`src/rtl/aes_round_key_server_if.sv`:
```
// Round-key server bus: schedule load stream, indexed read request and
// the registered round-key responses. The decrypt line exists only when
// AES_KEY_REVERSE_EN is defined.
interface aes_round_key_server_if #(
    parameter int ADDR_W = 5
);
    logic                 key_clear;
    logic                 key_wr_en;
    logic [31:0]          key_wr_data;
    logic                 key_rd_en;
    logic [ADDR_W-1:0]    round_key_addr;
`ifdef AES_KEY_REVERSE_EN
    logic                 decrypt;
`endif
    logic [127:0]         round_key_input;
    logic [127:0]         round_key_0;
    logic                 key_rd_valid;
    logic                 key_ready;
    logic                 addr_err;

    // Key-expansion writer / round engine side
    modport master (
`ifdef AES_KEY_REVERSE_EN
        output decrypt,
`endif
        output key_clear, key_wr_en, key_wr_data, key_rd_en, round_key_addr,
        input  round_key_input, round_key_0, key_rd_valid, key_ready, addr_err
    );

    // Key server side
    modport slave (
`ifdef AES_KEY_REVERSE_EN
        input  decrypt,
`endif
        input  key_clear, key_wr_en, key_wr_data, key_rd_en, round_key_addr,
        output round_key_input, round_key_0, key_rd_valid, key_ready, addr_err
    );
endinterface

```
`src/rtl/aes_round_key_server.sv`:
```
// aes_round_key_server: stores the expanded AES key schedule (loaded as a
// stream of 32-bit words, first word of each key in the MSBs) and serves
// registered round keys by round index with one-cycle latency.
// Optional feature: define AES_KEY_REVERSE_EN to add the decrypt input,
// which mirrors the round index (NUM_ROUNDS - addr) and shows the last
// round key on round_key_0.
module aes_round_key_server #(
    parameter int NUM_ROUNDS = 10,
    parameter int ADDR_W     = 5
) (
    input  logic                 clk,
    input  logic                 rst,
    aes_round_key_server_if.slave bus
);
    localparam int NUM_KEYS  = NUM_ROUNDS + 1;
    localparam int NUM_WORDS = 4 * NUM_KEYS;
    localparam int WCNT_W    = $clog2(NUM_WORDS);
    localparam int KIDX_W    = WCNT_W - 2;
    localparam logic [WCNT_W-1:0] LAST_WCNT = WCNT_W'(NUM_WORDS - 1);
    localparam logic [ADDR_W-1:0] MAX_ADDR  = ADDR_W'(NUM_ROUNDS);

    typedef enum logic [0:0] {
        ST_LOADING = 1'b0,
        ST_READY   = 1'b1
    } state_t;

    state_t              state_q, state_d;
    logic [WCNT_W-1:0]   wcnt_q, wcnt_d;
    logic [127:0]        mem_q [NUM_KEYS];
    logic [127:0]        mem_d [NUM_KEYS];
    logic [127:0]        rk_in_q, rk_in_d;
    logic [127:0]        rk0_q, rk0_d;
    logic                rd_valid_q, rd_valid_d;
    logic                addr_err_q, addr_err_d;

    logic                dec_s;
    logic [ADDR_W-1:0]   ea_s;
    logic [KIDX_W-1:0]   rd_idx_s;
    logic [KIDX_W-1:0]   rk0_idx_s;
    logic [KIDX_W-1:0]   wr_idx_s;

`ifdef AES_KEY_REVERSE_EN
    assign dec_s = bus.decrypt;
`else
    assign dec_s = 1'b0;
`endif

    // Effective index: mirrored in decrypt mode; bounds are checked on the raw address
    assign ea_s      = dec_s ? (MAX_ADDR - bus.round_key_addr) : bus.round_key_addr;
    assign rd_idx_s  = KIDX_W'(ea_s);
    assign rk0_idx_s = dec_s ? KIDX_W'(NUM_ROUNDS) : {KIDX_W{1'b0}};
    assign wr_idx_s  = wcnt_q[WCNT_W-1:2];

    // Next-state: clear beats load/read; load only while not ready; read bounds check
    always_comb begin
        state_d    = state_q;
        wcnt_d     = wcnt_q;
        mem_d      = mem_q;
        rk_in_d    = rk_in_q;
        rd_valid_d = 1'b0;
        addr_err_d = 1'b0;
        if (bus.key_clear) begin
            state_d = ST_LOADING;
            wcnt_d  = {WCNT_W{1'b0}};
        end else begin
            if (bus.key_wr_en && (state_q == ST_LOADING)) begin
                case (wcnt_q[1:0])
                    2'd0:    mem_d[wr_idx_s][127:96] = bus.key_wr_data;
                    2'd1:    mem_d[wr_idx_s][95:64]  = bus.key_wr_data;
                    2'd2:    mem_d[wr_idx_s][63:32]  = bus.key_wr_data;
                    2'd3:    mem_d[wr_idx_s][31:0]   = bus.key_wr_data;
                    default: mem_d[wr_idx_s][127:96] = bus.key_wr_data;
                endcase
                if (wcnt_q == LAST_WCNT) begin
                    wcnt_d  = {WCNT_W{1'b0}};
                    state_d = ST_READY;
                end else begin
                    wcnt_d = wcnt_q + {{(WCNT_W-1){1'b0}}, 1'b1};
                end
            end else begin
                wcnt_d = wcnt_q;
            end
            if (bus.key_rd_en) begin
                if ((state_q == ST_READY) && (bus.round_key_addr <= MAX_ADDR)) begin
                    rk_in_d    = mem_q[rd_idx_s];
                    rd_valid_d = 1'b1;
                end else begin
                    addr_err_d = 1'b1;
                end
            end else begin
                rd_valid_d = 1'b0;
            end
        end
        // Uses next-cycle storage so the whitening key is valid with key_ready
        if (state_d == ST_READY) begin
            rk0_d = mem_d[rk0_idx_s];
        end else begin
            rk0_d = 128'd0;
        end
    end

    // Control and output registers with synchronous reset
    always_ff @(posedge clk) begin
        if (rst) begin
            state_q    <= ST_LOADING;
            wcnt_q     <= {WCNT_W{1'b0}};
            rk_in_q    <= 128'd0;
            rk0_q      <= 128'd0;
            rd_valid_q <= 1'b0;
            addr_err_q <= 1'b0;
        end else begin
            state_q    <= state_d;
            wcnt_q     <= wcnt_d;
            rk_in_q    <= rk_in_d;
            rk0_q      <= rk0_d;
            rd_valid_q <= rd_valid_d;
            addr_err_q <= addr_err_d;
        end
    end

    // Key storage; contents survive reset and clear, validity is tracked by state
    always_ff @(posedge clk) begin
        mem_q <= mem_d;
    end

    assign bus.round_key_input = rk_in_q;
    assign bus.round_key_0     = rk0_q;
    assign bus.key_rd_valid    = rd_valid_q;
    assign bus.addr_err        = addr_err_q;
    assign bus.key_ready       = (state_q == ST_READY);

endmodule

```
`src/flat_wrapper.sv`:
```
// flat-port wrapper written by rule: the top's interface ports become plain ports
module aes_round_key_server_flat 
#(
    parameter int NUM_ROUNDS = 10,
    parameter int ADDR_W     = 5
)
  (clk, rst, bus_key_clear, bus_key_wr_en, bus_key_wr_data, bus_key_rd_en, bus_round_key_addr, bus_round_key_input, bus_round_key_0, bus_key_rd_valid, bus_key_ready, bus_addr_err);
  aes_round_key_server_if #(.ADDR_W(ADDR_W)) bus_i ();
  input  logic clk;
  input  logic rst;
  input wire logic [$bits(bus_i.key_clear)-1:0] bus_key_clear;
  input wire logic [$bits(bus_i.key_wr_en)-1:0] bus_key_wr_en;
  input wire logic [$bits(bus_i.key_wr_data)-1:0] bus_key_wr_data;
  input wire logic [$bits(bus_i.key_rd_en)-1:0] bus_key_rd_en;
  input wire logic [$bits(bus_i.round_key_addr)-1:0] bus_round_key_addr;
  output wire logic [$bits(bus_i.round_key_input)-1:0] bus_round_key_input;
  output wire logic [$bits(bus_i.round_key_0)-1:0] bus_round_key_0;
  output wire logic [$bits(bus_i.key_rd_valid)-1:0] bus_key_rd_valid;
  output wire logic [$bits(bus_i.key_ready)-1:0] bus_key_ready;
  output wire logic [$bits(bus_i.addr_err)-1:0] bus_addr_err;
  assign bus_i.key_clear = bus_key_clear;
  assign bus_i.key_wr_en = bus_key_wr_en;
  assign bus_i.key_wr_data = bus_key_wr_data;
  assign bus_i.key_rd_en = bus_key_rd_en;
  assign bus_i.round_key_addr = bus_round_key_addr;
  assign bus_round_key_input = bus_i.round_key_input;
  assign bus_round_key_0 = bus_i.round_key_0;
  assign bus_key_rd_valid = bus_i.key_rd_valid;
  assign bus_key_ready = bus_i.key_ready;
  assign bus_addr_err = bus_i.addr_err;
  aes_round_key_server #(.NUM_ROUNDS(NUM_ROUNDS), .ADDR_W(ADDR_W)) u_core (.clk(clk), .rst(rst), .bus(bus_i));
endmodule
```
`config.mk`:
```
export PLATFORM = asap7
export DESIGN_NAME = aes_round_key_server_flat
export DESIGN_NICKNAME = d
export VERILOG_FILES = /design/src/rtl/aes_round_key_server_if.sv /design/src/rtl/aes_round_key_server.sv /design/src/flat_wrapper.sv
export SDC_FILE = /design/constraint.sdc
export NUM_CORES = 2
export LEC_CHECK = 0
export BUFFER_PORTS_ARGS = -buffer_cell BUFx2_ASAP7_75t_R
export CORE_MARGIN = 2
export CORE_UTILIZATION = 30
export CORNER = BC
export DETAILED_ROUTE_END_ITERATION = 16
export PLACE_DENSITY = 0.44
export RECOVER_POWER = 25
export REMOVE_ABC_BUFFERS = 1
export SYNTH_ARGS = -nofsm -noshare
export SYNTH_HDL_FRONTEND = slang
export SYNTH_SLANG_ARGS = --single-unit
export TNS_END_PERCENT = 5
```
`constraint.sdc`:
```
# times in ps, capacitances in fF
create_clock -name clk -period 190 [get_ports clk]
set_input_delay 38 -clock clk [delete_from_list [all_inputs] [get_ports clk]]
set_output_delay 38 -clock clk [all_outputs]
set_load 2 [all_outputs]
```
==> flow_summary_export.csv <==
group,metric,value,unit
place,port_buffers,300,
routing,drt_iter0_drc,1479,
timing,skew,11.82,ps
cells_and_area,area_growth,13.73,%
yosys,seq_area_frac_synth,0.4517,
critical_path,r2r-start,"u_core.bus.key_ready$_SDFF_PP0_",
critical_path,crit_required,276,ps
place,dp.cells,9008,
worst_hold_path,holdPathStages,4,
critical_path,cp_slowest_cell,"DFFHQNx1",
global_routing,grt_pass1_vias,63770,
floorplanning,rows,221,
yosys,syn_area,1080,µm²
critical_path,crit_path_end_kind,"register",
global_routing,grt_max_degree,77,
timing,setup_viol,1916,
yosys,yosysWarnings,1,
clock_network,cts.sinks,1673,
routing,vias,73830,
status,outcome,"finished with violations",
timing,max_freq,4168,MHz
place,post-dp-hpwl,21770,µm
clock_network,cts.clk_slew.worst_paths,18,ps
critical_path,start_kind,"register",
yosys,yosysTopAreaCell,"DFFHQNx1",
global_routing,overflow,0,
status,violations,"negative setup slack",
timing,tightest_slew,225.1,ps
floorplanning,die-area,4096,µm²
timing,final-hold-violation-count,0,
critical_path,cp.arrival,326,ps
place,place_ws,-73.08,ps
global_routing,grt_pass1_wl,43130,µm
yosys,synth.top_cell.area_share,0.4517,
yosys,ys_dominant_reg_cell,"DFFHQNx1",
place,routabilityCongestion,0.5570,
yosys,yosys-top-cells-area,"DFFHQNx1, AO21x1, NAND2x1",
timing,slew_viol_final,0,
cells_and_area,utilization,0.3434,
cells_and_area,drive_gt1_frac,0.3463,
cells_and_area,fin_nets,8729,
cells_and_area,design_area,1228,µm²
clock_network,cts_root_buf,"BUFx16f",
critical_path,rr_endpoint,"u_core.mem_q[1027]$_DFFE_PP_",
timing,fin_ws,-49.92,ps
clock_network,cts_tree,"built",
timing,worst_slew_margin_rel,0.2966,
routing,wl_per_cell,3.286,µm
worst_hold_path,min_to,"u_core.mem_q[126]$_DFFE_PP_",
routing,wl_m3,14560,µm
critical_path,path_cells,"BUFx3, NAND2x2, BUFx6f, OR3x2, BUFx6f, OR2x6, BUFx12f, NAND2x2, OA21x2",
cells_and_area,diodes,0,
critical_path,slowest_delay,41,ps
clock_network,clk_path_buf_depth,4,
routing,ant_nets,0,
floorplanning,initial_core_util,0.3020,
yosys,synth.most_common_cell,"DFFHQNx1",
yosys,netlist_instances,8103,
yosys,ys_ff_latch,1673,
yosys,ys_types,32,
critical_path,ff2ff_setup_slack,-50,ps
place,place_area,1141,µm²
routing,viasPerCell,7.831,
routing,drtPass1Iterations,6,
routing,wirelength_m2,14150,µm
critical_path,cp_max_fo,9,
clock_network,cts_made_buffers,98,
worst_hold_path,min-delay-start,"bus_key_wr_data[30]",
worst_hold_path,hp-class,"primary input to register",
critical_path,ff2ff_path_depth,9,
clock_network,insertion_delay,100,ps
floorplanning,dieWidth,64,µm
global_routing,grt_usage,0.08643,
cells_and_area,final_cell_count_no_fill,9428,
routing,route.detailed.drc,0,
routing,routed.top_layer,"M5",
timing,rsz0062_at_grt,"true",
routing,wl,30980,µm
floorplanning,placeableCoreArea,3577,µm²
job,maxCapViolCount,0,
yosys,async_flop_share,0,
yosys,synth_common_cells,"DFFHQNx1, AO21x1, NAND2x1, NOR2x1, OA21x2",
pwr,powerDensity,23690,nW/µm²
timing,post-route-period-util,1.263,
yosys,syn_area_per_cell,0.1333,µm²
timing,finalCriticalPeriod,239.9,ps
routing,wl_m4,1770,µm
floorplanning,boundaryPins,301,
critical_path,critPathKind,"register to register",
clock_network,htreeDepth,3,
pwr,ir_drop,0.01430,V
pwr,leakagePower,882.5,nW
floorplanning,die_y,64,µm
==> critical path: cells and delay by family, from the launching register on <==
kind | cells | cell delay [ps]
compound gates | 1 | 16
buf+inv | 4 | 70
flops | 1 | 41
simple gates | 4 | 76
==> registers in the layout, summed over array words and instances, names as in the netlist <==
signal	cells
u_core.bus.round_key_input	128
u_core.bus.round_key_0	128
u_core.mem_q	1408
u_core.bus.key_rd_valid	1
u_core.wcnt_q	6
u_core.bus.key_ready	1
u_core.bus.addr_err	1
==> area by class of cell <==
type	count	area, µm²
inverters	532	23.69
fillers	16410	2348
clock buffers	154	52.55
repair buffers	1280	136.3
multi-input cells	5102	505.7
well taps	665	19.39
clock inverters	22	2.508
flip-flops and latches	1673	488.1
==> worst max-delay path by stage <==
stage	slack, ps	from	endpoint
after floorplan	-762	u_core.bus.key_ready$_SDFF_PP0_	u_core.bus.round_key_input[0]$_SDFFE_PP0P_
after global placement	-70	bus_round_key_addr[0]	u_core.bus.round_key_input[30]$_SDFFE_PP0P_
after detailed placement	-73	bus_round_key_addr[0]	u_core.bus.round_key_input[127]$_SDFFE_PP0P_
after CTS	-62	u_core.bus.key_ready$_SDFF_PP0_	bus_key_ready
after global routing	-56	u_core.bus.key_ready$_SDFF_PP0_	u_core.bus.round_key_input[11]$_SDFFE_PP0P_
final	-50	u_core.bus.key_ready$_SDFF_PP0_	u_core.mem_q[1027]$_DFFE_PP_
==> cells in the final DEF (no fill, tap or decap), drive strengths merged, types with 2 or more instances in the layout <==
| cell type | synthesis | layout |
|---|---|---|
| AOI221 | 128 | 128 |
| OR3 | 14 | 14 |
| AO21 | 1248 | 1248 |
| OA211 | 380 | 380 |
| NOR2 | 882 | 882 |
| AND2 | 402 | 402 |
| OAI21 | 13 | 13 |
| CKINVDC | 0 | 2 |
| AND5 | 2 | 2 |
| OR2 | 26 | 26 |
| XNOR2 | 3 | 3 |
| OR4 | 9 | 9 |
| OA21 | 667 | 667 |
| AND3 | 8 | 8 |
| INV | 532 | 552 |
| NAND2 | 933 | 933 |
| AO221 | 127 | 127 |
| OAI22 | 128 | 128 |
| BUF | 796 | 1434 |
| DFFHQN | 1673 | 1673 |
| AOI21 | 129 | 129 |
==> routing by layer <==
layer | track usage | up-vias
M5 | 0.01065 | 0
M3 | 0.1717 | 2829
M6 | 0 | 0
M4 | 0.01539 | 349
M2 | 0.2215 | 42540
M7 | 0 | -
M1 | - | 28110
==> metrics by stage <==
step / setup TNS, ps / power, mW / hold WS [ps]
2_1_floorplan: -232598 / 15.12 / 33.26
3_3_place_gp: -58274 / 16.10 / 34.38
3_5_place_dp: -58415 / 16.10 / 34.84
4_1_cts: -49821 / 29.33 / 0.07704
5_1_grt: -61377 / 29.76 / 10.21
6_report: -49475 / 29.10 / 18.06
==> power breakdown <==
group          internal (mW)  switching [mW]
Clock                   8.26            5.14
Sequential              13.5           0.125
Combinational          0.898            1.18
==> logic make-up (layout without fill, tap and decap cells) <==
| kind of cell | after synthesis | in the layout | share of synthesized area |
|---|---|---|---|
| AOI/OAI and AO/OA | 2822 | 2822 | 0.2794 |
| buffers and inverters | 1328 | 1988 | 0.08248 |
| xor gates and xnor gates | 3 | 3 | 0.0004455 |
| DFF | 1673 | 1673 | 0.4517 |
| and+or+nand+nor | 2277 | 2277 | 0.1860 |
==> timing repair <==
| item | in CTS | in global routing |
|---|---|---|
| setup buffers | 57 | 16 |
| setup endpoints to repair | 1918 | 1923 |
| resized for setup | 286 | 95 |
| hold buffers | 149 | 0 |
| pin swaps | 13 | 27 |
| gates cloned | 8 | 15 |
| endpoints found under the hold margin | 1519 | 0 |
Note: power is estimated with default switching activity, not from simulation.
